===== src/rtl/i2c_bus_arbiter_pkg.sv =====
// -----------------------------------------------------------------------------
// i2c_bus_arbiter_pkg
//   Shared definitions for the I2C bus arbiter: arbiter FSM states and the
//   transfer descriptor that is forwarded to the single i2c_master.
//   No ports (package).
// -----------------------------------------------------------------------------
package i2c_bus_arbiter_pkg;

   localparam int ADDR_W = 7;   // 7-bit slave address
   localparam int CTRL_W = 8;   // control byte (Co/D#C)
   localparam int DATA_W = 8;   // data byte

   typedef enum logic [1:0] {
      S_IDLE = 2'd0,
      S_LOAD = 2'd1,
      S_WAIT = 2'd2,
      S_DONE = 2'd3
   } arb_state_e;

   // One transfer as seen by the master.
   typedef struct packed {
      logic [ADDR_W-1:0] addr;
      logic              rw;
      logic [CTRL_W-1:0] ctrl;
      logic [DATA_W-1:0] data;
   } desc_t;

endpackage


===== src/rtl/i2c_bus_arbiter_rr_picker.sv =====
// -----------------------------------------------------------------------------
// i2c_bus_arbiter_rr_picker
//   Combinational round-robin select: returns the first requester with its
//   request bit set, scanning upward from ptr_i and wrapping at N_REQ.
// Ports:
//   req_i    [N_REQ]  request levels
//   ptr_i    [PW]     requester index with highest priority this round
//   any_o             at least one request present
//   grant_o  [N_REQ]  one-hot winner (zero when any_o = 0)
//   idx_o    [PW]     binary index of the winner
// -----------------------------------------------------------------------------
module i2c_bus_arbiter_rr_picker #(
   parameter int N_REQ = 2
) (
   input  logic [N_REQ-1:0]         req_i,
   input  logic [$clog2(N_REQ)-1:0] ptr_i,
   output logic                     any_o,
   output logic [N_REQ-1:0]         grant_o,
   output logic [$clog2(N_REQ)-1:0] idx_o
);

   localparam int            PW    = $clog2(N_REQ);
   localparam logic [PW:0]   N_EXT = (PW+1)'(N_REQ);

   always_comb begin
      logic [PW:0] cand;
      // NOTE: every output gets a default before the loop, so no path through
      // this block leaves a variable unassigned and no latch is inferred.
      any_o   = 1'b0;
      idx_o   = '0;
      grant_o = '0;
      cand    = '0;
      for (int i = 0; i < N_REQ; i++) begin
         // One extra bit so ptr + i cannot overflow before the wrap.
         cand = {1'b0, ptr_i} + (PW+1)'(i);
         if (cand >= N_EXT) cand = cand - N_EXT;
         if (!any_o && req_i[cand[PW-1:0]]) begin
            any_o = 1'b1;
            idx_o = cand[PW-1:0];
         end
      end
      grant_o = N_REQ'(any_o) << idx_o;
   end

endmodule


===== src/rtl/i2c_bus_arbiter.sv =====
// -----------------------------------------------------------------------------
// i2c_bus_arbiter
//   Shares one i2c_master between N_REQ transaction sources with round-robin
//   arbitration, locked bursts, per-requester done/err and a watchdog.
// Parameters:
//   N_REQ        number of requesters (2..8)
//   TIMEOUT_CYC  cycles allowed in WAIT before abort; 0 disables the watchdog
// Ports:
//   clk, rst                  clock, asynchronous active-high reset
//   req_i / lock_i  [N_REQ]   request level / keep grant after transfer
//   req_addr_i      [7N]      slave address, requester i at [7i+6:7i]
//   req_rw_i        [N]       read/write bit
//   req_ctrl_i      [8N]      control byte
//   req_data_i      [8N]      data byte
//   grant_o         [N]       one-hot registered grant, zero when idle
//   done_o          [N]       1-cycle completion pulse to the granted requester
//   err_o                     valid with done_o: NACK or timeout
//   m_start_o / m_abort_o     1-cycle start / abort pulses to the master
//   m_addr_o, m_rw_o, m_ctrl_o, m_data_o   descriptor, held from start to done
//   m_busy_i, m_done_i, m_nack_i           master status
// -----------------------------------------------------------------------------
module i2c_bus_arbiter
   import i2c_bus_arbiter_pkg::*;
#(
   parameter int N_REQ       = 2,
   parameter int TIMEOUT_CYC = 200000
) (
   input  logic                     clk,
   input  logic                     rst,
   input  logic [N_REQ-1:0]         req_i,
   input  logic [N_REQ-1:0]         lock_i,
   input  logic [ADDR_W*N_REQ-1:0]  req_addr_i,
   input  logic [N_REQ-1:0]         req_rw_i,
   input  logic [CTRL_W*N_REQ-1:0]  req_ctrl_i,
   input  logic [DATA_W*N_REQ-1:0]  req_data_i,
   output logic [N_REQ-1:0]         grant_o,
   output logic [N_REQ-1:0]         done_o,
   output logic                     err_o,
   output logic                     m_start_o,
   output logic                     m_abort_o,
   output logic [ADDR_W-1:0]        m_addr_o,
   output logic                     m_rw_o,
   output logic [CTRL_W-1:0]        m_ctrl_o,
   output logic [DATA_W-1:0]        m_data_o,
   input  logic                     m_busy_i,
   input  logic                     m_done_i,
   input  logic                     m_nack_i
);

   localparam int              PW       = $clog2(N_REQ);
   localparam logic [PW-1:0]   LAST_IDX = PW'(N_REQ-1);
   localparam bit              WD_EN    = (TIMEOUT_CYC > 0);
   localparam int              TW       = WD_EN ? $clog2(TIMEOUT_CYC+1) : 1;
   localparam logic [TW-1:0]   TO_LAST  = WD_EN ? TW'(TIMEOUT_CYC-1) : '0;

   arb_state_e         state_q;
   logic [N_REQ-1:0]   grant_q;
   logic [PW-1:0]      gidx_q;
   logic [PW-1:0]      rr_ptr_q;
   logic [TW-1:0]      timer_q;
   logic [N_REQ-1:0]   done_q;
   logic               err_q;
   logic               m_start_q;
   logic               m_abort_q;
   desc_t              desc_q;

   logic               pick_any_d;
   logic [N_REQ-1:0]   pick_grant_d;
   logic [PW-1:0]      pick_idx_d;
   desc_t              req_desc   [N_REQ];
   desc_t              sel_desc_d;

   // Completion is taken from m_done alone; the busy level carries no extra
   // information for the arbiter.
   logic unused_m_busy;
   assign unused_m_busy = m_busy_i;

   i2c_bus_arbiter_rr_picker #(.N_REQ(N_REQ)) u_picker (
      .req_i   (req_i),
      .ptr_i   (rr_ptr_q),
      .any_o   (pick_any_d),
      .grant_o (pick_grant_d),
      .idx_o   (pick_idx_d)
   );

   // Unpack the flat requester buses into one descriptor per requester.
   for (genvar i = 0; i < N_REQ; i++) begin : g_desc
      assign req_desc[i] = '{addr: req_addr_i[i*ADDR_W +: ADDR_W],
                             rw:   req_rw_i[i],
                             ctrl: req_ctrl_i[i*CTRL_W +: CTRL_W],
                             data: req_data_i[i*DATA_W +: DATA_W]};
   end

   assign sel_desc_d = req_desc[gidx_q];

   // NOTE: all state is updated with non-blocking assignments so every
   // register samples the values from before this edge.
   always_ff @(posedge clk or posedge rst) begin
      if (rst) begin
         state_q   <= S_IDLE;
         grant_q   <= '0;
         gidx_q    <= '0;
         rr_ptr_q  <= '0;
         timer_q   <= '0;
         done_q    <= '0;
         err_q     <= 1'b0;
         m_start_q <= 1'b0;
         m_abort_q <= 1'b0;
         desc_q    <= '0;
      end else begin
         // Pulse outputs fall back to zero unless a state raises them.
         done_q    <= '0;
         err_q     <= 1'b0;
         m_start_q <= 1'b0;
         m_abort_q <= 1'b0;
         case (state_q)
            S_IDLE: begin
               if (pick_any_d) begin
                  grant_q <= pick_grant_d;
                  gidx_q  <= pick_idx_d;
                  state_q <= S_LOAD;
               end
            end
            S_LOAD: begin
               desc_q    <= sel_desc_d;
               m_start_q <= 1'b1;
               timer_q   <= '0;
               state_q   <= S_WAIT;
            end
            S_WAIT: begin
               // m_done has priority over a timeout landing in the same cycle.
               if (m_done_i) begin
                  err_q   <= m_nack_i;
                  done_q  <= grant_q;
                  state_q <= S_DONE;
               end else if (WD_EN && timer_q == TO_LAST) begin
                  m_abort_q <= 1'b1;
                  err_q     <= 1'b1;
                  done_q    <= grant_q;
                  state_q   <= S_DONE;
               end else if (timer_q != '1) begin
                  timer_q <= timer_q + 1'b1;
               end
            end
            S_DONE: begin
               // A locked requester that still wants the bus keeps it.
               if (lock_i[gidx_q] && req_i[gidx_q]) begin
                  state_q <= S_LOAD;
               end else begin
                  grant_q  <= '0;
                  rr_ptr_q <= (gidx_q == LAST_IDX) ? '0 : gidx_q + 1'b1;
                  state_q  <= S_IDLE;
               end
            end
            default: state_q <= S_IDLE;
         endcase
      end
   end

   assign grant_o   = grant_q;
   assign done_o    = done_q;
   assign err_o     = err_q;
   assign m_start_o = m_start_q;
   assign m_abort_o = m_abort_q;
   assign m_addr_o  = desc_q.addr;
   assign m_rw_o    = desc_q.rw;
   assign m_ctrl_o  = desc_q.ctrl;
   assign m_data_o  = desc_q.data;

endmodule


===== config.mk =====
export PLATFORM = asap7
export DESIGN_NAME = i2c_bus_arbiter
export DESIGN_NICKNAME = d
export VERILOG_FILES = /design/src/rtl/i2c_bus_arbiter_pkg.sv /design/src/rtl/i2c_bus_arbiter_rr_picker.sv /design/src/rtl/i2c_bus_arbiter.sv
export SDC_FILE = /design/constraint.sdc
export NUM_CORES = 1
export LEC_CHECK = 0
export BUFFER_PORTS_ARGS = -buffer_cell BUFx2_ASAP7_75t_R
export CORE_ASPECT_RATIO = 0.5
export CORE_UTILIZATION = 59
export CORNER = BC
export CTS_CLUSTER_SIZE = 24
export DETAILED_ROUTE_END_ITERATION = 8
export GPL_TIMING_DRIVEN = 0
export PLACE_DENSITY = 0.84
export SLEW_MARGIN = 20
export SYNTH_ARGS = -nofsm -noshare
export SYNTH_HDL_FRONTEND = slang
export SYNTH_SLANG_ARGS = --single-unit

===== constraint.sdc =====
# times in ps, capacitances in fF
create_clock -name clk -period 510 [get_ports clk]
set_input_delay 76.5 -clock clk [delete_from_list [all_inputs] [get_ports clk]]
set_output_delay 76.5 -clock clk [all_outputs]
set_load 0.5 [all_outputs]

==> metrics.txt, run 1 <==
# TYPE chip_impl_metric gauge
chip_impl_metric{name="yosysSeqAreaShare",unit=""} 0.422
chip_impl_metric{name="first_global_vias",unit=""} 3429
chip_impl_metric{name="synth_async_sr_flop_share",unit=""} 1.00
chip_impl_metric{name="worst_ep_required_time",unit="ps"} 541
chip_impl_info{name="timing.critical_path.to_type",value="flop"} 1
chip_impl_metric{name="placeableCoreArea",unit="µm²"} 78.5
chip_impl_info{name="area_leader_netlist",value="DFFASRHQNx1_ASAP7_75t_R"} 1
chip_impl_metric{name="period_needed",unit="ps"} 236
chip_impl_info{name="crit_path_top_delay_cell",value="DFFASRHQNx1_ASAP7_75t_R"} 1
chip_impl_metric{name="setup_total_negative_slack",unit="ps"} 0
chip_impl_metric{name="clock_latency_late_sink",unit="ps"} 45
chip_impl_metric{name="power.share.combinational",unit=""} 0.546
chip_impl_metric{name="fmax",unit="GHz"} 4.24
chip_impl_metric{name="p_switching",unit="µW"} 306
chip_impl_metric{name="max-cap-violations",unit=""} 0
chip_impl_info{name="critical_path_start",value="timer_q[1]$_DFFE_PP0P_"} 1
chip_impl_metric{name="synth.avg_cell_area",unit="µm²"} 0.134
chip_impl_metric{name="power-per-cell-area",unit="mW/mm²"} 12600
chip_impl_metric{name="die_ht",unit="µm"} 8.35
chip_impl_metric{name="synth-warning-count",unit=""} 1
chip_impl_metric{name="final.setup.worst_slack",unit="ps"} 274
chip_impl_metric{name="vias_per_cell",unit=""} 6.70
chip_impl_metric{name="clockBufferDepth",unit=""} 2
chip_impl_metric{name="antenna_fix_cells",unit=""} 0
chip_impl_metric{name="routed_wire_length_per_instance",unit="µm"} 1.74
chip_impl_metric{name="placedInstanceArea",unit="µm²"} 57.8
chip_impl_metric{name="globalplace.congestion",unit=""} 0.570
chip_impl_info{name="holdCritPathClass",value="reg2reg"} 1
chip_impl_metric{name="grt_first_pass_wirelength",unit="µm"} 1540
chip_impl_info{name="hp-start",value="m_data_o[3]$_DFFE_PP0P_"} 1
chip_impl_metric{name="synth.lib_cells_used.distinct",unit=""} 31
chip_impl_metric{name="cts_hold_buf",unit=""} 0
chip_impl_metric{name="count_of_buffers_inserted_at_the_top_level_ports",unit=""} 86
chip_impl_info{name="worstSetupPathType",value="reg2reg"} 1
chip_impl_metric{name="ir_drop",unit="mV"} 5.25
chip_impl_metric{name="dp_worst_setup_slack",unit="ps"} 278
chip_impl_metric{name="drt-m2-wl",unit="µm"} 328
chip_impl_metric{name="grt-ovfl-total",unit=""} 0
chip_impl_info{name="grt_setup_unrepaired",value="no"} 1
chip_impl_metric{name="area.growth.synth_to_final",unit="%"} 23.1
chip_impl_metric{name="share_of_cells_above_drive_strength_1",unit=""} 0.376
chip_impl_metric{name="htreeDepth",unit=""} 2
chip_impl_metric{name="power.internal",unit="µW"} 431
chip_impl_metric{name="clkTransAtPathRegs",unit="ps"} 22
chip_impl_metric{name="num_vias",unit=""} 3671
chip_impl_metric{name="clock-skew-final",unit="ps"} 2.97
chip_impl_metric{name="dr_wl_m4",unit="µm"} 113
chip_impl_metric{name="global_route_usage_over_all_layers",unit=""} 0.0968
chip_impl_metric{name="timing_max_transition_violations_final",unit=""} 0
chip_impl_info{name="postSynth.topFlopCell",value="DFFASRHQNx1_ASAP7_75t_R"} 1
chip_impl_metric{name="cts_post_setup_buffers_inserted",unit=""} 0
chip_impl_metric{name="routed-wl-m3",unit="µm"} 446
chip_impl_metric{name="firstDrtPassIters",unit=""} 4
chip_impl_metric{name="detailedPlacementHpwl",unit="µm"} 725
chip_impl_info{name="setup.worst_path.start_class",value="flop"} 1
chip_impl_info{name="cts_root_buffer",value="BUFx4_ASAP7_75t_R"} 1
chip_impl_metric{name="die_area",unit="µm²"} 123
chip_impl_metric{name="swShare",unit=""} 0.415
chip_impl_metric{name="std_cell_rows",unit=""} 23
chip_impl_metric{name="p_seq_frac",unit=""} 0.344
chip_impl_metric{name="design.portCount",unit=""} 88
chip_impl_info{name="path_cells",value="OR4x1 -> OR2x2 -> BUFx3 -> OA31x2 -> BUFx2 -> OA211x2 -> AOI22x1"} 1
chip_impl_metric{name="hold_slack",unit="ps"} 39.3
chip_impl_metric{name="dr.first_iter.drc_count",unit=""} 104
chip_impl_metric{name="largest_net_degree_at_the_start_of_global_routing",unit=""} 35
chip_impl_metric{name="final.period_utilization",unit=""} 0.463
chip_impl_metric{name="worstPathArrival",unit="ps"} 267
chip_impl_metric{name="netlist_instances",unit=""} 355
chip_impl_metric{name="report.final.hold_viol_count",unit=""} 0
chip_impl_metric{name="cellLeakagePower",unit="µW"} 0.0284
chip_impl_info{name="tritoncts_clock_tree",value="built"} 1
chip_impl_metric{name="cts_buffers",unit=""} 5
chip_impl_info{name="timing.rr.start",value="timer_q[1]$_DFFE_PP0P_"} 1
chip_impl_metric{name="final_antenna_net_count",unit=""} 0
chip_impl_metric{name="finish.net_count",unit=""} 558
chip_impl_metric{name="netlist_area_pre_place",unit="µm²"} 47.6
chip_impl_metric{name="synth.ff_latch_count",unit=""} 53
chip_impl_metric{name="setup_violations",unit=""} 0
chip_impl_metric{name="initial_core_util",unit=""} 0.606
chip_impl_metric{name="clock_power_share",unit=""} 0.110
chip_impl_info{name="synth.area.top_cells",value="DFFASRHQNx1_ASAP7_75t_R 42%, OA211x2_ASAP7_75t_R 9.8%, INVx1_ASAP7_75t_R 7.4%"} 1
chip_impl_metric{name="critPathMaxFanout",unit=""} 10
chip_impl_metric{name="synth.top_cell.area_share",unit=""} 0.422
chip_impl_metric{name="cpPeakStageDelay",unit="ps"} 61
chip_impl_metric{name="cts.sinks",unit=""} 53
chip_impl_metric{name="drc",unit=""} 0
chip_impl_info{name="run_status",value="complete, no violations"} 1
chip_impl_metric{name="slew-limit-headroom",unit=""} 0.779
chip_impl_metric{name="wirelength",unit="µm"} 951
chip_impl_metric{name="finalInstanceArea",unit="µm²"} 58.5
chip_impl_metric{name="chipWidth",unit="µm"} 14.7
chip_impl_metric{name="post_cts.resized_instances",unit=""} 0
chip_impl_metric{name="tightestPinTransition",unit="ps"} 70.6
[layout by cell type (no fill, tap or decap), types with 2 or more instances in the layout]
cell                     count
AND2x2_ASAP7_75t_R           5
AND3x1_ASAP7_75t_R           9
AND4x1_ASAP7_75t_R           7
AO21x1_ASAP7_75t_R           4
AO221x1_ASAP7_75t_R          2
AO31x2_ASAP7_75t_R           3
AOI21x1_ASAP7_75t_R         24
BUFx2_ASAP7_75t_R          102
BUFx3_ASAP7_75t_R            2
BUFx4_ASAP7_75t_R            5
BUFx6f_ASAP7_75t_R           2
DFFASRHQNx1_ASAP7_75t_R     53
INVx1_ASAP7_75t_R           80
NAND2x1_ASAP7_75t_R         32
NOR2x1_ASAP7_75t_R          10
NOR3x1_ASAP7_75t_R           4
OA211x2_ASAP7_75t_R         40
OA21x2_ASAP7_75t_R           6
OA22x2_ASAP7_75t_R           4
OA31x2_ASAP7_75t_R           5
OAI21x1_ASAP7_75t_R          4
OAI22x1_ASAP7_75t_R          8
OR2x2_ASAP7_75t_R            8
OR3x1_ASAP7_75t_R           17
OR4x1_ASAP7_75t_R            2
OR5x1_ASAP7_75t_R            2
TIEHIx1_ASAP7_75t_R         53
[logic make-up (layout without fill, tap and decap cells)]
family          after synthesis  count (layout)  synth area share
flops                        53              53             0.422
compound gates              102             102             0.273
simple gates                 98              98             0.193
xor+xnor                      1               1           0.00337
other cells                   1              53          0.000920
buf+inv                     100             195             0.107
[final timing paths]
kind                                           end  slack [ps]  depth (start not counted)
max                         timer_q[7]$_DFFE_PP0P_         274                          7
min                        m_data_o[3]$_DFFE_PP0P_          39                          1
max reg2reg                 timer_q[7]$_DFFE_PP0P_         274                          7
min reg2reg                m_data_o[3]$_DFFE_PP0P_          39                          1
max in group asynchronous   timer_q[8]$_DFFE_PP0P_         414                          3
min in group asynchronous  m_ctrl_o[3]$_DFFE_PP0P_          44                          2
[synthesized netlist by cell type, drive strengths merged, types with 2 or more instances]
cell / number
OA21: 6
OAI22: 8
DFFASRHQN: 53
OA31: 5
OA22: 4
BUF: 19
OR5: 2
AO21: 5
AOI21: 24
AO31: 3
AND4: 7
NAND2: 33
NOR2: 10
OR4: 2
OA211: 40
NOR3: 4
INV: 81
OR2: 8
OAI21: 4
AND3: 9
AO221: 2
AND2: 5
OR3: 17
[area by class of cell]
type                            instances  area [µm²]
Clock inverter                          2       0.175
Inverter                               81        3.56
Tie cell                               53        2.32
Clock buffer                            6       0.583
Sequential cell                        53        20.1
Multi-Input combinational cell        201        22.3
Tap cell                               46        1.34
Buffer                                 19        1.56
Timing Repair Buffer                   87        6.59
Fill cell                             423        19.9
[metal layers]
| layer | vias up | share of wire | global-route usage |
|---|---|---|---|
| M4 | 61 | 0.12 | 0.0277 |
| M6 | 0 | 0 | 0 |
| M1 | 1424 | - | - |
| M3 | 247 | 0.47 | 0.190 |
| M5 | 0 | 0.066 | 0.0421 |
| M2 | 1939 | 0.34 | 0.216 |
| M7 | - | 0 | 0 |
[worst max-delay path, delay by kind of cell (launching register included)]
kind            cells  cell delay, ps
simple gates        2              56
flops               1              60
compound gates      3              62
buf+inv             2              41
[metrics by stage]
step / utilization / total power, µW / instances
after floorplan: - / 563 / 407
after global placement: 0.732 / 656 / 539
after detailed placement: 0.736 / 661 / 540
after CTS: 0.746 / 739 / 548
after global routing: 0.746 / 764 / 548
final: 0.746 / 737 / 548
[flip-flops by register name, summed over array words and instances (netlist names)]
name,cells
done_o,2
err_o,1
gidx_q,1
grant_o,2
m_abort_o,1
m_addr_o,7
m_ctrl_o,8
m_data_o,8
m_rw_o,1
m_start_o,1
rr_ptr_q,1
state_q,2
timer_q,18
[power by group through the flow]
| stage | combinational, µW | sequential, µW | clock (µW) |
|---|---|---|---|
| detailed placement | 403 | 258 | 0 |
| CTS | 404 | 253 | 82.5 |
| floorplan | 309 | 254 | 0 |
| global route | 422 | 257 | 86.2 |
| finish | 403 | 253 | 81.2 |
| global placement | 398 | 257 | 0 |
(Power assumes the default switching activity.)
==> run 2, diff against run 1 <==
- CORE_UTILIZATION: 59 -> 50
- PLACE_DENSITY: 0.84 -> 0.76
- clock period: 510 -> 200 ps (I/O delays scaled with it)
==> run 2 against run 1 <==
  * The run now ends with setup timing unresolved
  * Combinational power grew to 2.7 times the previous value
  * Critical endpoint is now timer_q[6]$_DFFE_PP0P_
  * Total power grew to 2.6 times the previous value
  * Via count rose by 5.1%
  * Count of clock-buffer cells in the layout unchanged
  * Wire length rose by 6.7%
  * Final cell count increased by 4.7%
  * Cell area rose by 4.3%
  * Hold slack worse by 37 ps
  * Largest power group unchanged
  * Clock power rose to 2.6 times the previous value
  * Clock skew up 0.34 ps
  * Global-route usage fell by 0.76 points
==> metrics.txt, run 2 (same netlist as run 1, synthesis figures left out) <==
# TYPE chip_impl_metric gauge
chip_impl_metric{name="worstPathArrival",unit="ps"} 240
chip_impl_metric{name="finalInstanceArea",unit="µm²"} 61.1
chip_impl_info{name="endpoint_of_the_worst_hold_timing_path",value="err_o$_DFF_PP0_"} 1
chip_impl_metric{name="report.final.hold_viol_count",unit=""} 0
chip_impl_info{name="layout.cells.most_common",value="BUFx2_ASAP7_75t_R"} 1
chip_impl_metric{name="num_vias",unit=""} 3860
chip_impl_metric{name="wirelength",unit="µm"} 1020
chip_impl_metric{name="first_global_vias",unit=""} 3509
chip_impl_info{name="setup.worst_path.start_class",value="flop"} 1
chip_impl_metric{name="power-per-cell-area",unit="mW/mm²"} 31600
chip_impl_metric{name="reg2reg_setup_slack",unit="ps"} -9
chip_impl_metric{name="die_ht",unit="µm"} 8.90
chip_impl_metric{name="design.portCount",unit=""} 88
chip_impl_metric{name="setup_violations",unit=""} 16
chip_impl_metric{name="htreeDepth",unit=""} 2
chip_impl_metric{name="count_of_buffers_inserted_at_the_top_level_ports",unit=""} 86
chip_impl_metric{name="cts.sinks",unit=""} 53
chip_impl_metric{name="hold_slack",unit="ps"} 2.45
chip_impl_metric{name="final.setup.worst_slack",unit="ps"} -8.52
chip_impl_metric{name="tightestPinTransition",unit="ps"} 104
chip_impl_info{name="timing.critical_path.to_type",value="flop"} 1
chip_impl_info{name="layout.cells.most_common_list",value="100 x BUFx2_ASAP7_75t_R, 78 x INVx1_ASAP7_75t_R, 53 x DFFASRHQNx1_ASAP7_75t_R, 53 x TIEHIx1_ASAP7_75t_R, 40 x OA211x2_ASAP7_75t_R"} 1
chip_impl_metric{name="worst_ep_required_time",unit="ps"} 231
chip_impl_metric{name="std_cell_rows",unit=""} 25
chip_impl_metric{name="share_of_cells_above_drive_strength_1",unit=""} 0.418
chip_impl_metric{name="worstHoldPathCells",unit=""} 2
chip_impl_info{name="violations",value="setup timing"} 1
chip_impl_metric{name="firstDrtPassIters",unit=""} 4
chip_impl_info{name="worstReg2RegEnd",value="timer_q[6]$_DFFE_PP0P_"} 1
chip_impl_metric{name="cellLeakagePower",unit="µW"} 0.0319
chip_impl_metric{name="clkTransAtPathRegs",unit="ps"} 23
chip_impl_metric{name="global_route_usage_over_all_layers",unit=""} 0.0891
chip_impl_info{name="worstSetupPathType",value="reg2reg"} 1
chip_impl_info{name="largest-register",value="timer_q"} 1
chip_impl_info{name="holdCritPathClass",value="in2reg"} 1
chip_impl_metric{name="routed_wire_length_per_instance",unit="µm"} 1.77
chip_impl_metric{name="finish.net_count",unit=""} 580
chip_impl_metric{name="chipWidth",unit="µm"} 15.8
chip_impl_metric{name="cts_hold_buf",unit=""} 0
chip_impl_metric{name="placedInstanceArea",unit="µm²"} 58.0
chip_impl_metric{name="grt-ovfl-total",unit=""} 0
chip_impl_metric{name="final.period_utilization",unit=""} 1.04
chip_impl_info{name="tritoncts_clock_tree",value="built"} 1
chip_impl_metric{name="max-cap-violations",unit=""} 0
chip_impl_metric{name="placeableCoreArea",unit="µm²"} 92.6
chip_impl_metric{name="clock-skew-final",unit="ps"} 3.32
chip_impl_metric{name="cts_buffers",unit=""} 5
chip_impl_info{name="run_status",value="complete, but fails checks"} 1
chip_impl_metric{name="initial_core_util",unit=""} 0.514
chip_impl_metric{name="layout.core_utilization",unit=""} 0.660
chip_impl_info{name="timing.rr.start",value="timer_q[3]$_DFFE_PP0P_"} 1
chip_impl_metric{name="period_needed",unit="ps"} 209
chip_impl_info{name="cts_root_buffer",value="BUFx4_ASAP7_75t_R"} 1
chip_impl_metric{name="ir_drop",unit="mV"} 9.28
chip_impl_metric{name="clockBufferDepth",unit=""} 2
chip_impl_metric{name="antenna_fix_cells",unit=""} 0
chip_impl_metric{name="slew-limit-headroom",unit=""} 0.674
chip_impl_metric{name="final_antenna_net_count",unit=""} 0
chip_impl_metric{name="reg2regPathDepth",unit=""} 7
chip_impl_metric{name="area.growth.synth_to_final",unit="%"} 28.4
chip_impl_metric{name="largest_net_degree_at_the_start_of_global_routing",unit=""} 32
chip_impl_metric{name="dr.first_iter.drc_count",unit=""} 78
chip_impl_metric{name="timing_max_transition_violations_final",unit=""} 0
chip_impl_metric{name="largest_reg_flops",unit=""} 18
chip_impl_info{name="grt_setup_unrepaired",value="yes"} 1
chip_impl_metric{name="dp_worst_setup_slack",unit="ps"} -29.4
chip_impl_metric{name="drc",unit=""} 0
chip_impl_metric{name="fillCellCount",unit=""} 540
chip_impl_info{name="hp-start",value="m_nack_i"} 1
chip_impl_metric{name="detailedPlacementHpwl",unit="µm"} 748
chip_impl_metric{name="globalplace.congestion",unit=""} 0.537
chip_impl_metric{name="design_power_total",unit="µW"} 1930
chip_impl_metric{name="grt_first_pass_wirelength",unit="µm"} 1610
chip_impl_metric{name="die_area",unit="µm²"} 140
chip_impl_metric{name="clock_latency_late_sink",unit="ps"} 45
chip_impl_metric{name="critPathMaxFanout",unit=""} 10
chip_impl_metric{name="vias_per_cell",unit=""} 6.72
chip_impl_metric{name="fmax",unit="GHz"} 4.80
[run 2: area by class of cell]
cell class              count  area [µm²]  area share
well taps                  50        1.46      0.0239
plain buffers              18        1.59      0.0260
repair buffers            110        8.60       0.141
clock inverters             2       0.175     0.00287
clock buffers               6       0.583     0.00955
inverters                  81        3.59      0.0587
flip-flops and latches     53        20.1       0.329
tie cells                  53        2.32      0.0380
multi-input cells         201        22.7       0.371
[run 2: worst max path at each step]
stage / start / end / slack [ps] / cells past startpoint
floorplan: timer_q[1]$_DFFE_PP0P_ / timer_q[6]$_DFFE_PP0P_ / -16 / 7
global placement: timer_q[1]$_DFFE_PP0P_ / timer_q[6]$_DFFE_PP0P_ / -29 / 7
detailed placement: timer_q[1]$_DFFE_PP0P_ / timer_q[16]$_DFFE_PP0P_ / -29 / 7
CTS: timer_q[2]$_DFFE_PP0P_ / timer_q[17]$_DFFE_PP0P_ / -7 / 7
global route: timer_q[1]$_DFFE_PP0P_ / timer_q[17]$_DFFE_PP0P_ / -12 / 7
finish: timer_q[3]$_DFFE_PP0P_ / timer_q[6]$_DFFE_PP0P_ / -9 / 7
[run 2: metrics by stage]
stage / TNS (ps) / instances
2_1_floorplan: -219 / 407
3_3_place_gp: -842 / 543
3_5_place_dp: -813 / 544
4_1_cts: -85.5 / 567
5_1_grt: -159 / 574
6_report: -115 / 574
[run 2: repair_timing]
item | CTS | global route
setup buffers | 16 | 7
gates resized for setup | 6 | 5
pin swaps | 8 | 3
setup endpoints to repair | 38 | 19
[run 2: per-layer routing]
layer	wire, µm	vias up	global-route usage
M7	0	-	0
M4	121	67	0.0252
M1	-	1467	-
M2	363	2055	0.205
M6	0	0	0
M3	464	271	0.169
M5	66	0	0.0379
[run 2: critical path: stages (launching register included)]
cell                     delay [ps]
DFFASRHQNx1_ASAP7_75t_R          47
OR4x1_ASAP7_75t_R                32
BUFx6f_ASAP7_75t_R               17
OR3x1_ASAP7_75t_R                25
OA31x2_ASAP7_75t_R               21
BUFx6f_ASAP7_75t_R               17
OA211x2_ASAP7_75t_R              23
OAI22x1_ASAP7_75t_R              11
[run 2: report_power, final]
group,internal [µW],switching [µW],total (µW)
Sequential,540,92.1,632
Clock,74.1,136,210
Combinational,522,569,1090
==> run 3, diff against run 2 <==
- CORE_UTILIZATION: 50 -> 49
- GPL_TIMING_DRIVEN: 0 -> 1
- PLACE_DENSITY: 0.76 -> 0.75
- SYNTH_HIERARCHICAL: not set -> 1
- SYNTH_MINIMUM_KEEP_SIZE: not set -> 0
==> run 3 against run 2 <==
  * The run still ends with setup timing unresolved
  * Clock power grew 14%
  * Hold slack improved by 5.1 ps
  * First-iteration DRC count shrank 22%
  * Largest power group unchanged
  * Flip-flop and latch count unchanged
  * Wire length decreased by 9.7%
  * Synthesized cell count decreased by 3.9%
  * Critical path depth shrank 2
  * Via count down 6.0%
  * Die area is 2.9% lower
  * Total power is 9.6% lower
==> metrics.txt, run 3 <==
# TYPE chip_impl_metric gauge
chip_impl_metric{name="cts.sinks",unit=""} 53
chip_impl_info{name="crit_path_frequent_cell",value="OR4x2_ASAP7_75t_R"} 1
chip_impl_info{name="worstReg2RegEnd",value="timer_q[17]$_DFFE_PP0P_"} 1
chip_impl_metric{name="worstPathArrival",unit="ps"} 236
chip_impl_metric{name="final_antenna_net_count",unit=""} 0
chip_impl_metric{name="setup_violations",unit=""} 3
chip_impl_metric{name="netlist_instances",unit=""} 341
chip_impl_metric{name="first_global_vias",unit=""} 3399
chip_impl_metric{name="clock-skew-final",unit="ps"} 3.13
chip_impl_metric{name="final.setup.worst_slack",unit="ps"} -4.77
chip_impl_info{name="timing.critical_path.to_type",value="flop"} 1
chip_impl_info{name="area_leader_netlist",value="DFFASRHQNx1_ASAP7_75t_R"} 1
chip_impl_metric{name="synth.top_cell.area_share",unit=""} 0.447
chip_impl_metric{name="max-cap-violations",unit=""} 0
chip_impl_metric{name="tightestPinTransition",unit="ps"} 127
chip_impl_metric{name="antenna_fix_cells",unit=""} 0
chip_impl_metric{name="yosysSeqAreaShare",unit=""} 0.447
chip_impl_metric{name="num_vias",unit=""} 3630
chip_impl_metric{name="design_power_total",unit="µW"} 1750
chip_impl_info{name="postSynth.topFlopCell",value="DFFASRHQNx1_ASAP7_75t_R"} 1
chip_impl_info{name="largest-register",value="timer_q"} 1
chip_impl_metric{name="reg2reg_setup_slack",unit="ps"} -5
chip_impl_info{name="violations",value="setup timing"} 1
chip_impl_metric{name="period_needed",unit="ps"} 205
chip_impl_metric{name="synth.ff_latch_count",unit=""} 53
chip_impl_metric{name="placeableCoreArea",unit="µm²"} 87.5
chip_impl_metric{name="worstHoldPathCells",unit=""} 3
chip_impl_info{name="layout.cells.most_common_list",value="88 x BUFx2_ASAP7_75t_R, 75 x INVx1_ASAP7_75t_R, 53 x DFFASRHQNx1_ASAP7_75t_R, 53 x TIEHIx1_ASAP7_75t_R, 40 x BUFx3_ASAP7_75t_R"} 1
chip_impl_metric{name="dr.first_iter.drc_count",unit=""} 61
chip_impl_info{name="tritoncts_clock_tree",value="built"} 1
chip_impl_metric{name="global_route_usage_over_all_layers",unit=""} 0.0833
chip_impl_metric{name="htreeDepth",unit=""} 2
chip_impl_metric{name="synth.lib_cells_used.distinct",unit=""} 32
chip_impl_metric{name="synth_async_sr_flop_share",unit=""} 1.00
chip_impl_metric{name="final.period_utilization",unit=""} 1.02
chip_impl_metric{name="largest_net_degree_at_the_start_of_global_routing",unit=""} 54
chip_impl_info{name="synthMostInstantiatedCell",value="INVx1_ASAP7_75t_R"} 1
chip_impl_info{name="endpoint_of_the_worst_hold_timing_path",value="grant_o[0]$_DFFE_PP0P_"} 1
chip_impl_metric{name="synth-warning-count",unit=""} 33
chip_impl_metric{name="reg2regPathDepth",unit=""} 5
chip_impl_info{name="run_status",value="complete, but fails checks"} 1
chip_impl_metric{name="worst_ep_required_time",unit="ps"} 231
chip_impl_info{name="hp-start",value="req_i[1]"} 1
chip_impl_metric{name="p_switching",unit="µW"} 685
chip_impl_metric{name="power-per-cell-area",unit="mW/mm²"} 29300
chip_impl_metric{name="vias_per_cell",unit=""} 6.44
chip_impl_metric{name="cpPeakStageDelay",unit="ps"} 45
chip_impl_info{name="cts_root_buffer",value="BUFx4_ASAP7_75t_R"} 1
chip_impl_metric{name="die_ht",unit="µm"} 8.77
chip_impl_metric{name="area.growth.synth_to_final",unit="%"} 32.5
chip_impl_metric{name="netlist_area_pre_place",unit="µm²"} 45.0
chip_impl_metric{name="p_seq_frac",unit=""} 0.361
chip_impl_info{name="synth_common_cells",value="75 x INVx1_ASAP7_75t_R, 53 x DFFASRHQNx1_ASAP7_75t_R, 33 x NAND2x1_ASAP7_75t_R, 29 x OA211x2_ASAP7_75t_R, 26 x AOI21x1_ASAP7_75t_R"} 1
chip_impl_info{name="crit_path_top_delay_cell",value="DFFASRHQNx1_ASAP7_75t_R"} 1
chip_impl_metric{name="power.internal",unit="µW"} 1060
chip_impl_metric{name="swShare",unit=""} 0.392
chip_impl_metric{name="globalplace.congestion",unit=""} 0.534
chip_impl_info{name="setup.worst_path.start_class",value="flop"} 1
chip_impl_metric{name="cellLeakagePower",unit="µW"} 0.0328
chip_impl_metric{name="grt-ovfl-total",unit=""} 0
chip_impl_metric{name="detailedPlacementHpwl",unit="µm"} 712
chip_impl_metric{name="report.final.hold_viol_count",unit=""} 0
chip_impl_metric{name="critPathMaxFanout",unit=""} 5
chip_impl_metric{name="largest_reg_flops",unit=""} 18
chip_impl_info{name="timing.rr.start",value="timer_q[1]$_DFFE_PP0P_"} 1
chip_impl_info{name="layout.cells.most_common",value="BUFx2_ASAP7_75t_R"} 1
chip_impl_info{name="synth.area.top_cells",value="DFFASRHQNx1_ASAP7_75t_R 45%, OA211x2_ASAP7_75t_R 7.5%, INVx1_ASAP7_75t_R 7.3%"} 1
chip_impl_metric{name="drc",unit=""} 0
chip_impl_metric{name="design.portCount",unit=""} 88
chip_impl_info{name="grt_setup_unrepaired",value="yes"} 1
chip_impl_metric{name="finish.net_count",unit=""} 572
chip_impl_metric{name="cts_buffers",unit=""} 5
chip_impl_metric{name="clkTransAtPathRegs",unit="ps"} 23
chip_impl_metric{name="count_of_buffers_inserted_at_the_top_level_ports",unit=""} 86
chip_impl_info{name="worstSetupPathType",value="reg2reg"} 1
chip_impl_metric{name="initial_core_util",unit=""} 0.514
chip_impl_metric{name="power.share.combinational",unit=""} 0.502
chip_impl_metric{name="clockBufferDepth",unit=""} 2
chip_impl_metric{name="routed_wire_length_per_instance",unit="µm"} 1.63
chip_impl_metric{name="std_cell_rows",unit=""} 24
chip_impl_metric{name="synth.avg_cell_area",unit="µm²"} 0.132
chip_impl_metric{name="firstDrtPassIters",unit=""} 4
chip_impl_metric{name="die_area",unit="µm²"} 136
chip_impl_metric{name="grt_first_pass_wirelength",unit="µm"} 1470
chip_impl_metric{name="hold_slack",unit="ps"} 7.57
chip_impl_metric{name="wirelength",unit="µm"} 917
chip_impl_metric{name="ir_drop",unit="mV"} 7.55
chip_impl_metric{name="timing_max_transition_violations_final",unit=""} 0
chip_impl_metric{name="slew-limit-headroom",unit=""} 0.605
chip_impl_metric{name="clock_power_share",unit=""} 0.137
chip_impl_metric{name="clock_latency_late_sink",unit="ps"} 45
chip_impl_info{name="path_cells",value="OR4x1 -> OR4x2 -> OR5x1 -> OR4x2 -> OAI21x1"} 1
chip_impl_metric{name="share_of_cells_above_drive_strength_1",unit=""} 0.390
chip_impl_metric{name="chipWidth",unit="µm"} 15.5
chip_impl_metric{name="fmax",unit="GHz"} 4.88
chip_impl_info{name="holdCritPathClass",value="in2reg"} 1
==> run 3: cell count changes after synthesis, moves of 4 or more <==
cell | before | now
AO32x1_ASAP7_75t_R | 0 | 11
OA211x2_ASAP7_75t_R | 40 | 29
AO21x1_ASAP7_75t_R | 4 | 12
OR3x1_ASAP7_75t_R | 17 | 10
OR4x1_ASAP7_75t_R | 2 | 9
INVx1_ASAP7_75t_R | 81 | 75
OR2x2_ASAP7_75t_R | 8 | 2
AND2x2_ASAP7_75t_R | 5 | 10
AND4x1_ASAP7_75t_R | 7 | 2
OA31x2_ASAP7_75t_R | 5 | 0
OAI22x1_ASAP7_75t_R | 8 | 3
OA22x2_ASAP7_75t_R | 4 | 0
==> run 3: what timing repair did <==
action	in CTS	in global routing
endpoints found under the hold margin	1	1
pin swaps	10	7
endpoints found under the setup margin	13	18
resized for setup	2	6
setup buffers	3	5
hold buffers	1	1
==> run 3: how the worst max path moves through the flow <==
| stage | endpoint | cells after the start | slack (ps) | start |
|---|---|---|---|---|
| 2_1_floorplan | timer_q[17]$_DFFE_PP0P_ | 7 | -25 | timer_q[0]$_DFFE_PP0P_ |
| 3_3_place_gp | timer_q[15]$_DFFE_PP0P_ | 6 | -2 | timer_q[2]$_DFFE_PP0P_ |
| 3_5_place_dp | timer_q[15]$_DFFE_PP0P_ | 6 | -4 | timer_q[1]$_DFFE_PP0P_ |
| 4_1_cts | timer_q[6]$_DFFE_PP0P_ | 5 | -8 | timer_q[0]$_DFFE_PP0P_ |
| 5_1_grt | timer_q[16]$_DFFE_PP0P_ | 6 | -7 | timer_q[10]$_DFFE_PP0P_ |
| 6_report | timer_q[17]$_DFFE_PP0P_ | 5 | -5 | timer_q[1]$_DFFE_PP0P_ |
==> run 3: routing by layer <==
metal / track usage / vias up / wire length, µm
M2: 0.186 / 1918 / 339
M5: 0.0385 / 2 / 58
M4: 0.0213 / 68 / 77
M7: 0 / - / 0
M1: - / 1430 / -
M3: 0.163 / 210 / 441
M6: 0 / 2 / 0
==> run 3: power groups by stage <==
stage | logic, µW | clock network, µW | registers [µW]
floorplan | 618 | 0 | 641
global placement | 866 | 0 | 640
detailed placement | 874 | 0 | 644
CTS | 878 | 240 | 632
global route | 921 | 251 | 639
finish | 877 | 239 | 631
==> run 3: area by class of cell <==
type	count	area [µm²]
tap	48	1.40
clock buffer	6	0.744
tie	53	2.32
inverter	76	3.34
multi-input combinational	191	20.6
fill	484	27.9
timing repair buffer	135	10.9
sequential	53	20.1
clock inverter	2	0.190
==> run 3: critical path: cells and delay by family, from the launching register on <==
kind               cells  cell delay (ps)
AOI/OAI and AO/OA      1                6
DFF                    1               45
and+or+nand+nor        4              138
==> run 3: cells by family after synthesis <==
| group | count (synthesis) | share of synthesized area |
|---|---|---|
| AND/OR/NAND/NOR | 100 | 0.208 |
| AO/OA/AOI/OAI | 90 | 0.230 |
| XOR/XNOR | 1 | 0.00357 |
| buffers and inverters | 96 | 0.110 |
| flip-flops | 53 | 0.447 |
| other | 1 | 0.000973 |
==> run 3: metrics by stage <==
stage | worst slack [ps] | area, µm² | TNS (ps) | instances | utilization
after floorplan | -25.1 | 47.6 | -279 | 393 | -
after global placement | -1.92 | 57.2 | -5.13 | 546 | 0.654
after detailed placement | -3.99 | 57.2 | -4.93 | 546 | 0.654
after CTS | -7.68 | 58.7 | -36.1 | 558 | 0.671
after global routing | -7.43 | 59.6 | -41.8 | 564 | 0.681
final | -4.77 | 59.6 | -10.4 | 564 | 0.681
